--- config.mk ---
export PLATFORM = ihp-sg13g2
export DESIGN_NAME = ps2_kbd_rx
export DESIGN_NICKNAME = d
export VERILOG_FILES = /design/src/rtl/ps2_pkg.sv /design/src/rtl/ps2_scan2ascii_rom.sv /design/src/rtl/ps2_kbd_rx.sv
export SDC_FILE = /design/constraint.sdc
export NUM_CORES = 1
export LEC_CHECK = 0
export BUFFER_PORTS_ARGS = -buffer_cell sg13g2_buf_2
export CAP_MARGIN = 20
export CORE_MARGIN = 25
export CORE_UTILIZATION = 55
export CTS_BUF_LIST = sg13g2_buf_4
export DETAILED_ROUTE_END_ITERATION = 8
export GPL_ROUTABILITY_DRIVEN = 0
export MAX_ROUTING_LAYER = Metal4
export PLACE_DENSITY_LB_ADDON = 0.1
export SLEW_MARGIN = 30
export SYNTH_ARGS = -nofsm -noshare
export SYNTH_HDL_FRONTEND = slang
export SYNTH_SLANG_ARGS = --single-unit
export TNS_END_PERCENT = 20
--- constraint.sdc ---
create_clock -name clk -period 1.5 [get_ports clk]
set_input_delay 0 -clock clk [delete_from_list [all_inputs] [get_ports clk]]
set_output_delay 0 -clock clk [all_outputs]
set_load 0.01 [all_outputs]
--- src/rtl/ps2_pkg.sv ---
// Shared constants and types for the PS/2 keyboard receiver.
package ps2_pkg;
    localparam int         PS2_FRAME_BITS = 11;
    localparam logic [7:0] PS2_BREAK      = 8'hF0;
    localparam logic [7:0] PS2_EXT        = 8'hE0;

    localparam int PS2_FIFO_DEPTH = 8;
    localparam int PTR_W          = $clog2(PS2_FIFO_DEPTH);
    typedef logic [PTR_W-1:0] ps2_ptr_t;
endpackage

--- src/rtl/ps2_scan2ascii_rom.sv ---
// Registered Set-2 scan code to lowercase ASCII lookup; unmapped codes give 0x00.
module ps2_scan2ascii_rom (
    input  logic       clk,
    input  logic       clrn,
    input  logic [7:0] code,
    output logic [7:0] ascii
);
    logic [7:0] lut;

    always_comb begin
        lut = 8'h00;
        case (code)
            8'h1C: lut = "a"; 8'h32: lut = "b"; 8'h21: lut = "c"; 8'h23: lut = "d";
            8'h24: lut = "e"; 8'h2B: lut = "f"; 8'h34: lut = "g"; 8'h33: lut = "h";
            8'h43: lut = "i"; 8'h3B: lut = "j"; 8'h42: lut = "k"; 8'h4B: lut = "l";
            8'h3A: lut = "m"; 8'h31: lut = "n"; 8'h44: lut = "o"; 8'h4D: lut = "p";
            8'h15: lut = "q"; 8'h2D: lut = "r"; 8'h1B: lut = "s"; 8'h2C: lut = "t";
            8'h3C: lut = "u"; 8'h2A: lut = "v"; 8'h1D: lut = "w"; 8'h22: lut = "x";
            8'h35: lut = "y"; 8'h1A: lut = "z";
            8'h45: lut = "0"; 8'h16: lut = "1"; 8'h1E: lut = "2"; 8'h26: lut = "3";
            8'h25: lut = "4"; 8'h2E: lut = "5"; 8'h36: lut = "6"; 8'h3D: lut = "7";
            8'h3E: lut = "8"; 8'h46: lut = "9";
            8'h29: lut = 8'h20; 8'h5A: lut = 8'h0D; 8'h66: lut = 8'h08; 8'h0D: lut = 8'h09;
            8'h4E: lut = "-"; 8'h55: lut = "="; 8'h54: lut = "["; 8'h5B: lut = "]";
            8'h5D: lut = 8'h5C; 8'h4C: lut = ";"; 8'h52: lut = "'"; 8'h41: lut = ",";
            8'h49: lut = "."; 8'h4A: lut = "/"; 8'h0E: lut = 8'h60;
            default: lut = 8'h00;
        endcase
    end

    always_ff @(posedge clk or negedge clrn) begin
        if (!clrn) ascii <= 8'h00;
        else       ascii <= lut;
    end
endmodule

--- src/rtl/ps2_kbd_rx.sv ---
// PS/2 device-to-host receiver: oversampled deframer feeding a scan-code FIFO.
// Define PS2_ASCII_LUT_EN to add the registered ascii output.
module ps2_kbd_rx
    import ps2_pkg::*;
#(
    parameter int FIFO_DEPTH     = PS2_FIFO_DEPTH,
    parameter int TIMEOUT_CYCLES = 50000
) (
    input  logic       clk,
    input  logic       clrn,
    input  logic       ps2_clk,
    input  logic       ps2_data,
    input  logic       nextdata_n,
    output logic [7:0] data,
    output logic       ready,
`ifdef PS2_ASCII_LUT_EN
    output logic [7:0] ascii,
`endif
    output logic       overflow,
    output logic       parity_err
);
    localparam int AW = $clog2(FIFO_DEPTH);
    localparam int IW = $clog2(TIMEOUT_CYCLES + 1);
    typedef logic [AW-1:0] ptr_t;

    logic [2:0]    clk_sync, dat_sync;
    logic [3:0]    bit_cnt;
    logic [9:0]    sreg;
    logic [IW-1:0] idle_cnt;
    logic [10:0]   frame;
    logic          fall, bit_in, frame_end, frame_ok, timeout;
    logic [7:0]    mem [FIFO_DEPTH];
    ptr_t          w_ptr, r_ptr;
    logic          wr_req, full, pop;

    // Synchronisers idle high so reset never fakes a falling edge.
    always_ff @(posedge clk or negedge clrn) begin
        if (!clrn) begin
            clk_sync <= '1;
            dat_sync <= '1;
        end else begin
            clk_sync <= {clk_sync[1:0], ps2_clk};
            dat_sync <= {dat_sync[1:0], ps2_data};
        end
    end

    assign fall      = clk_sync[2] & ~clk_sync[1];
    assign bit_in    = dat_sync[1];
    assign frame_end = fall && (bit_cnt == 4'(PS2_FRAME_BITS - 1));
    assign frame     = {bit_in, sreg};
    assign frame_ok  = ~frame[0] & frame[10] & (^frame[9:1]);
    assign timeout   = (bit_cnt != 4'd0) && (idle_cnt == IW'(TIMEOUT_CYCLES));

    always_ff @(posedge clk or negedge clrn) begin
        if (!clrn) begin
            bit_cnt    <= 4'd0;
            sreg       <= '0;
            idle_cnt   <= '0;
            parity_err <= 1'b0;
        end else begin
            parity_err <= frame_end & ~frame_ok;
            if (fall) begin
                idle_cnt <= '0;
                sreg     <= {bit_in, sreg[9:1]};
                bit_cnt  <= frame_end ? 4'd0 : bit_cnt + 4'd1;
            end else if (timeout) begin
                bit_cnt  <= 4'd0;
                idle_cnt <= '0;
            end else if (idle_cnt != IW'(TIMEOUT_CYCLES)) begin
                idle_cnt <= idle_cnt + 1'b1;
            end
        end
    end

    // Full is judged on the pre-pop pointers, so a write racing a pop on a full FIFO drops.
    assign wr_req = frame_end & frame_ok;
    assign full   = ptr_t'(w_ptr + 1'b1) == r_ptr;
    assign ready  = w_ptr != r_ptr;
    assign pop    = ~nextdata_n & ready;
    assign data   = mem[r_ptr];

    always_ff @(posedge clk or negedge clrn) begin
        if (!clrn) begin
            w_ptr    <= '0;
            r_ptr    <= '0;
            overflow <= 1'b0;
        end else begin
            if (wr_req && !full) w_ptr <= w_ptr + 1'b1;
            if (pop)             r_ptr <= r_ptr + 1'b1;
            if (wr_req && full)  overflow <= 1'b1;
            else if (pop)        overflow <= 1'b0;
        end
    end

    always_ff @(posedge clk) begin
        if (wr_req && !full) mem[w_ptr] <= frame[8:1];
    end

`ifdef PS2_ASCII_LUT_EN
    ps2_scan2ascii_rom u_rom (
        .clk   (clk),
        .clrn  (clrn),
        .code  (data),
        .ascii (ascii)
    );
`endif
endmodule

======== Yosys cells after proc, flatten, opt, wreduce, memory -nomap -nowiden ========
Memories as Yosys holds them, arrays and structs flattened.
Cells that the tools add are included.
operators by class
  add/subtract/negate cells ............... 4
  reductions and logical operators ........ 10
  muxes and demuxes ....................... 10
  bitwise gates (word level) .............. 10
  eq/ne operators ......................... 5
operators by type and width
  cell                                                             count
  16-bit two-way mux                                               3
  16-bit by 1-bit adder with 16-bit output, second input constant  1
  16-bit == test, second input constant                            1
  16-bit inequality test, second input constant                    1
  4-bit two-way mux                                                3
  9-bit parity                                                     1
  3-bit by 1-bit adder with 3-bit output, second input constant    2
  1-bit bitwise AND                                                6
  4-bit by 1-bit adder with 4-bit output, second input constant    1
  4-bit == test, second input constant                             1
  1-bit logical AND                                                4
  1-bit two-way mux                                                4
  1-bit inverter                                                   4
  2-bit nonzero test                                               2
  4-bit nonzero test                                               1
  3-bit == test                                                    1
  3-bit inequality test                                            1
  3-bit nonzero test                                               1
  1-bit zero test                                                  1
storage, ports and cells
  output and inout port bits .............. 11
  bits in writable memories ............... 64
  memories ................................ 1
  register bits ........................... 43
  word-level logic and storage cells ...... 49
memories
  name  depth  width  read ports  clocked after memory_dff  wr ports  RTL line          source
  mem   8      8      1           0                         1         ps2_kbd_rx.sv:32  logic [7:0] mem [FIFO_DEPTH];

======== Logic depth before layout (Yosys ltp) ========
Gate-level depths: netlist (run 1).
  depth in word-level cells ............... 7
  mapped depth ............................ 8
  mapped depth without buffers ............ 6

======== Worst setup path before layout (run 1) ========
Ideal clock, no wire load.
  path type ............................... register to register
  from .................................... register sreg[9]
  to ...................................... memory mem[0][1]
  period minus slack after synthesis ...... 1.373 ns
  cell stages (with the launch flop) ...... 8
  required time ........................... 1.378 ns
  setup time .............................. 0.122 ns
  arrival ................................. 1.251 ns
  setup slack ............................. 0.127 ns
  buffers on the path ..................... 1
  cells stage by stage .................... dfrbpq_1 -> xnor2_1 -> xnor2_1 -> xnor2_1 -> xor2_1 -> nor4_1 -> buf_4 -> mux2_1
on the way
  word-level cells in the longest chain between the ends .. 6
ends and longest elaborated chain
  element                                  RTL line          source
  start, declared                          ps2_kbd_rx.sv:28  logic [9:0] sreg;
  start signal, assigned                   ps2_kbd_rx.sv:64  sreg <= {bit_in, sreg[9:1]};
  9-bit parity                             ps2_kbd_rx.sv:51  assign frame_ok = ~frame[0] & frame[10] & (^frame[9:1]);
  1-bit bitwise AND                        ps2_kbd_rx.sv:51
  1-bit bitwise AND                        ps2_kbd_rx.sv:76  assign wr_req = frame_end & frame_ok;
  1-bit logical AND                        ps2_kbd_rx.sv:96  if (wr_req && !full) mem[w_ptr] <= frame[8:1];
  1-bit two-way mux                        ps2_kbd_rx.sv:96
  1-bit two-way mux (implied by the code)  ps2_kbd_rx.sv:96
  end, declared                            ps2_kbd_rx.sv:32
No other way between the ends.

======== Final worst setup path (run 1) ========
  from .................................... register sreg[6]
  to ...................................... memory mem[5][5]
on the way
  word-level cells in the longest chain between the ends .. 6
ends and longest elaborated chain
  element                                  RTL line
  9-bit parity                             ps2_kbd_rx.sv:51
  1-bit bitwise AND                        ps2_kbd_rx.sv:51
  1-bit bitwise AND                        ps2_kbd_rx.sv:76
  1-bit logical AND                        ps2_kbd_rx.sv:96
  1-bit two-way mux                        ps2_kbd_rx.sv:96
  1-bit two-way mux (implied by the code)  ps2_kbd_rx.sv:96
Several ways; a longest one is shown, not always the timed one.

==> metrics.md, run 1 <==
| Metric | Value |
|---|---|
| Worst path cell trace | xnor2_1, xnor2_1, xnor2_1, buf_2, xnor2_1, and4_2, mux2_1 |
| Total CTS buffers | 17 |
| Setup Viol. Count Final | 0 |
| Std cell rows | 33 |
| Total Die Area | 32260 sq um |
| Number of diodes | 0 |
| Clk sink count | 107 |
| Post-Synthesis Cells | 397 |
| Netlist cell types | 30 |
| Critical path's top delay family | XOR/XNOR gates |
| Combinational family with the most area after synthesis | multiplexers |
| Worst skew pair latency | 0.29 ns |
| DR vias/cell | 5.908 |
| R2r setup slk | 0.04 ns |
| Tap cells | 0 |
| Dpl cell area | 9939 sq um |
| Xor and xnor area share after synthesis | 5.184% |
| Initial DRC count | 123 |
| Setup CP Type | reg -> reg |
| First-pass GRT wire length | 21870 um |
| Mux cell area share after synthesis | 22.50% |
| Final ANT Viol Nets | 0 |
| Cell Count, Final, Fillers Out | 523 |
| Hold/Removal Path Class | in -> reg |
| Core region area | 16110 sq um |
| Hold Path Cell Cnt | 3 |
| Ratio of cells with drive above 1 in the final layout | 11.28% |
| Clock Skews | 0.005535 ns |
| Area Overhead vs Synth | 12.53% |
| I/O pin count | 16 |
| Mapped Avg Cell Area | 23.28 sq um |
| Vias in the first global route | 3350 |
| RSZ-0062 raised after global routing | true |
| Most frequent cells in the layout | 102 x dfrbpq_1, 81 x mux2_1, 64 x tiehi, 39 x buf_1, 24 x nor2_1 |
| Slew @ Worst Pin | 0.3194 ns |
| Synth warn | 1 |
| Area share of and/or/nand/nor cells after synthesis | 9.327% |
| Post-synthesis sequential area ratio | 56.73% |
| CTS clock-pin slew for the worst setup and hold paths | 0.05 ns |
| Hold Path End | dat_sync[0] |
| Most used cell along the critical path | xnor2_1 |
| Placed insts | 493 |
| Vias | 3090 |
| Final period util | 97.56% |
| Worst EP required | 1.67 ns |
| Most common cell after layout, fill and taps aside | dfrbpq_1 |
| CP arrival | 1.63 ns |
| Fillers | 778 |
| Overall Global Routing Usage | 8.297% |
| Die Wd | 179.6 um |
| Crit-path max cell delay | 0.32 ns |
| Residual DRC | 0 |
| Overflow after GRT | 0 |
| Max-slew headroom | 87.26% |
| Lkg Pwr | 0.4080 uW |
| Max-cap violations | 0 |
| Violated checks | fanout limit |
| Compound-Gate Fraction of Synth Area | 2.061% |
| CTS Buffer Depth | 2 |
| Max-fanout violation count | 1 |
| Design area | 10400 sq um |
| Starting density of the core | 57.37% |
| CTS tree | built |
| Pre-Repair DR Iteration Count | 4 |
| Nets@finish | 525 |
| Max Fclk | 683.3 MHz |
| Status | complete, but fails checks |
| Worst-path maximum fanout | 8 |
| CP startpoint | sreg[6] |
| P per Cell Area | 729.1 nW/um^2 |
| Synthesized cell area | 9241 sq um |
| HP Start | ps2_data |
| Crit end category | flip-flop |
| Port Buf Inserts | 15 |
| Core Util, Final | 64.56% |
| Die Span Y | 179.6 um |
| Buf+Inv Stages, Crit Path | 1 |
| Flop and latch count out of synthesis | 107 |
| Final Max Tran Viols | 0 |
| Initial antenna violation count | 0 |
| R2R Path Start | sreg[6] |
| Final hold viol count | 0 |
| H-tree levels | 4 |
| Routed WL per cell | 25.57 um |
| Final HPWL DP | 9718 um |
| RR Endpoint | mem[5][5] |
| CP max stage cell | and4_2 |
| Largest net degree at the start of global routing | 17 |
| Period minus WS final | 1.463 ns |
| DRT Wirelength | 13370 um |
| R2r worst-path depth | 7 |
| VDD IR max | 5.582 mV |
| Startpoint class of the critical path | flip-flop |
| Clock root buffer | buf_4 |
## cells in the mapped netlist
library cell	instances	area share (%)
nand3_1	11	1.1
nor2_1	24	1.9
nor3_1	10	0.98
nor2b_1	3	0.29
inv_1	13	0.77
buf_4	7	1.1
buf_8	1	0.26
a21o_1	2	0.27
mux4_1	16	6.6
nand2b_1	2	0.20
or4_1	1	0.16
a22oi_1	1	0.12
tiehi	1	0.079
mux2_1	81	16
nand2_1	19	1.5
and4_1	3	0.47
nand3b_1	3	0.41
o21ai_1	10	0.98
buf_2	6	0.59
or2_1	1	0.098
xnor2_1	22	3.5
buf_1	18	1.4
nor4_1	5	0.59
a21oi_1	7	0.69
xor2_1	11	1.7
dfrbpq_1	107	57
and2_1	2	0.20
nor3_2	1	0.18
nor4_2	2	0.47
nand4_1	7	0.82
## worst min-delay path: stages
cell and delay [ns]:
dlygate4sd3_1 0.34, buf_2 0.07, inv_1 0.02
## worst max path at each step
stage	to	slack, ns	cells past startpoint
global route	mem[5][5]	-0.05	7
global placement	mem[5][6]	0.04	7
CTS	mem[5][5]	0.003	7
floorplan	mem[0][1]	0.13	7
finish	mem[5][5]	0.04	7
detailed placement	mem[5][5]	-0.007	7
## state kept, by name, summed over array words and instances (netlist names), 2 cells and up
name / flops
clk_sync: 3
w_ptr: 3
r_ptr: 3
sreg: 10
mem: 64
idle_cnt: 16
dat_sync: 2
bit_cnt: 4
## per-layer routing
layer	global-route usage, %	wire (um)
Metal2	15.43	7463
Metal3	9.196	5631
Metal4	0	279
Metal5	-	0
## stage by stage
stage	setup slack [ns]	power, uW	hold WS [ns]	TNS, ns
6_report	0.03656	7581	0.1748	0
3_5_place_dp	-0.006981	6316	0.1126	-0.01699
4_1_cts	0.002983	7348	0.1610	0
5_1_grt	-0.04549	7911	0.1497	-0.4850
3_3_place_gp	0.04437	6295	0.1105	0
2_1_floorplan	0.1265	5844	0.05084	0
## cell families after synthesis
group	count (synthesis)
other	1
buffers and inverters	45
xor gates and xnor gates	33
muxes	97
DFF	107
and+or+nand+nor	94
AOI/OAI and AO/OA	20
## area by class of cell
type	instances	area, sq um	area share [%]
Sequential cell	107	5251	50.50
Timing Repair Buffer	73	696.7	6.700
Clock inverter	5	27.22	0.2617
Inverter	13	70.76	0.6805
Clock buffer	17	246.8	2.373
Multi-Input combinational cell	244	3642	35.02
Tie cell	64	464.5	4.467
## what timing repair did
item	4_1_cts	5_1_grt
setup endpoints to repair	14	58
cloned	0	0
setup buffers	0	4
pin swaps	0	6
gates resized for setup	4	15
hold endpoints to repair	12	0
hold buffers	4	0
## power by group
part           internal (uW)  switching (uW)
logic                   1160             997
clock network            425             583
registers               4210             201
total                   5800            1780
Power figures use the tool's default switching activity.
==> run 2: changes to the inputs <==
==> constraint.sdc (replaced) <==
create_clock -name clk -period 1.5 [get_ports clk]
set_input_delay 0.15 -clock clk [delete_from_list [all_inputs] [get_ports clk]]
set_output_delay 0.15 -clock clk [all_outputs]
set_load 0.01 [all_outputs]
==> metrics.md, run 2 (synthesized netlist as in run 1, its figures left out) <==
| Metric | Value |
|---|---|
| Status | complete, but fails checks |
| Violated checks | fanout limit |
| HP Start | nextdata_n |
| Residual DRC | 0 (unchanged) |
| Tap cells | 0 (unchanged) |
| CP max stage cell | and4_2 |
| Startpoint class of the critical path | flip-flop |
| CP startpoint | sreg[1] |
| Clock root buffer | buf_4 |
| Slew @ Worst Pin | 0.3118 ns (-0.007595 ns) |
| Final worst slack | 0.03850 ns (+0.001937 ns) |
| Lkg Pwr | 0.4133 uW (+1.3%) |
| H-tree levels | 4 (unchanged) |
| Most frequent cells in the layout | 101 x dfrbpq_1, 81 x mux2_1, 64 x tiehi, 39 x buf_1 |
| Max-slew headroom | 87.57% (+0.30 points) |
| Vias in the first global route | 3267 (-2.5%) |
| Most common cell after layout, fill and taps aside | dfrbpq_1 |
| CTS tree | built |
| Placed insts | 492 (-0.20%) |
| RSZ-0062 raised after global routing | true |
| Clock Skews | 0.006465 ns (+0.0009300 ns) |
| Max Fclk | 684.2 MHz (+0.13%) |
| Final Max Tran Viols | 0 (unchanged) |
| Number of diodes | 0 (unchanged) |
| Most used cell along the critical path | xnor2_1 |
| I/O pin count | 16 (unchanged) |
| Worst EP required | 1.68 ns (about the same) |
| Std cell rows | 33 (unchanged) |
| Core region area | 16110 sq um (unchanged) |
| Cell Count, Final, Fillers Out | 523 (unchanged) |
| CTS Buffer Depth | 2 (unchanged) |
| Worst skew pair latency | 0.29 ns (about the same) |
| Max FFs per register | 64 (unchanged) |
| Crit-path max cell delay | 0.32 ns (about the same) |
| Die Span Y | 179.6 um (unchanged) |
| R2R Path Start | sreg[1] |
| Final ANT Viol Nets | 0 (unchanged) |
| Final hold viol count | 0 (unchanged) |
| Clk sink count | 107 (unchanged) |
| Crit end category | flip-flop |
| Overall Global Routing Usage | 8.086% (-0.21 points) |
| Final Total Pwr | 7598 uW (+0.23%) |
| Overflow after GRT | 0 (unchanged) |
| Pre-Repair DR Iteration Count | 4 (unchanged) |
| DRT Wirelength | 13300 um (-0.57%) |
| Nets@finish | 525 (unchanged) |
| Area Overhead vs Synth | 12.98% |
| Regs by FF count | mem (64), idle_cnt (16), sreg (10) |
| Largest net degree at the start of global routing | 17 (unchanged) |
| Initial DRC count | 194 (+58%) |
| CP arrival | 1.64 ns (about the same) |
| Routed WL per cell | 25.43 um (-0.57%) |
| Ratio of cells with drive above 1 in the final layout | 12.05% (+0.76 points) |
| VDD IR max | 10.16 mV (+82%) |
| Hold/Removal Path Class | in -> reg |
| Total CTS buffers | 17 (unchanged) |
| Starting density of the core | 57.37% (unchanged) |
| Die Wd | 179.6 um (unchanged) |
| P per Cell Area | 727.8 nW/um^2 (-0.17%) |
| Worst path cell trace | xnor2_1, xnor2_1, xnor2_1, buf_2, xnor2_1, and4_2, mux2_1 |
| Largest register by flop count | mem |
| Max-cap violations | 0 (unchanged) |
| DR vias/cell | 5.843 (-1.1%) |
| Setup Viol. Count Final | 0 (unchanged) |
| Vias | 3056 (-1.1%) |
| Worst-path maximum fanout | 8 (unchanged) |
| Total Die Area | 32260 sq um (unchanged) |
| Setup CP Type | reg -> reg |
| Final period util | 97.43% (-0.13 points) |
| First-pass GRT wire length | 21080 um (-3.6%) |
| Core Util, Final | 64.82% (+0.26 points) |
| Max-fanout violation count | 1 (unchanged) |
| Final HPWL DP | 9650 um (-0.69%) |
| Fillers | 742 (-4.6%) |
| Port Buf Inserts | 15 (unchanged) |
| CTS clock-pin slew for the worst setup and hold paths | 0.05 ns (about the same) |
| Initial antenna violation count | 0 (unchanged) |
| Period minus WS final | 1.462 ns (-0.001937 ns) |
| Design area | 10440 sq um (+0.40%) |
| Dpl cell area | 9937 sq um (about the same) |
| Pre-CTS WS | -0.02600 ns (-0.01902 ns) |
==> run 2: stage by stage <==
step / setup TNS [ns] / hold slack (ns)
6_report: 0 / 0.06870
5_1_grt: -0.4268 / 0.04439
4_1_cts: 0 / 0.05414
3_5_place_dp: -0.1815 / 0.1842
3_3_place_gp: 0 / 0.1859
2_1_floorplan: 0 / 0.1836
==> run 2: what timing repair did <==
action	in CTS	in global routing
setup buffers	0	7
endpoints found under the hold margin	2	0
hold buffers	2	0
gates resized for setup	6	23
pin swaps	0	7
setup endpoints to repair	16	62
gates cloned	0	0
==> run 2: report_power, final <==
part	total (uW)	switching, uW	internal (uW)
Clock	1010	588	425
Sequential	4410	191	4220
Combinational	2180	1010	1170
Total	7600	1790	5810
==> run 2: worst paths after layout <==
kind | endpoint | slack (ns) | cells past startpoint
max | mem[5][6] | 0.04 | 7
min | r_ptr[0] | 0.07 | 3
max reg2reg | mem[5][6] | 0.04 | 7
min reg2reg | dat_sync[1] | 0.20 | 0
max in group asynchronous | sreg[6] | 0.97 | 3
min in group asynchronous | idle_cnt[6] | 0.11 | 1
==> run 2: layout make-up <==
class,count,area [sq um],area share (%)
sequential,107,5253,50.31
multi-input combinational,244,3647,34.93
timing repair buffer,73,731.2,7.004
tie,64,464.5,4.449
clock buffer,17,246.8,2.364
inverter,13,70.76,0.6778
clock inverter,5,27.22,0.2607
==> run 2: per-layer routing <==
metal   routed length [um]  vias up  global-route usage [%]
Metal1                   -     1681                       -
Metal2                7518     1345                   14.94
Metal3                5631       30                   9.042
Metal4                 149        0                       0
Metal5                   0        -                       -
==> run 2: critical path, delay by kind of cell, from the launching register on <==
family                 cells  cell delay (ns)
AND/OR/NAND/NOR            1             0.32
flip-flops                 1             0.21
multiplexers               1             0.19
buffers and inverters      1             0.12
XOR/XNOR                   4             0.50
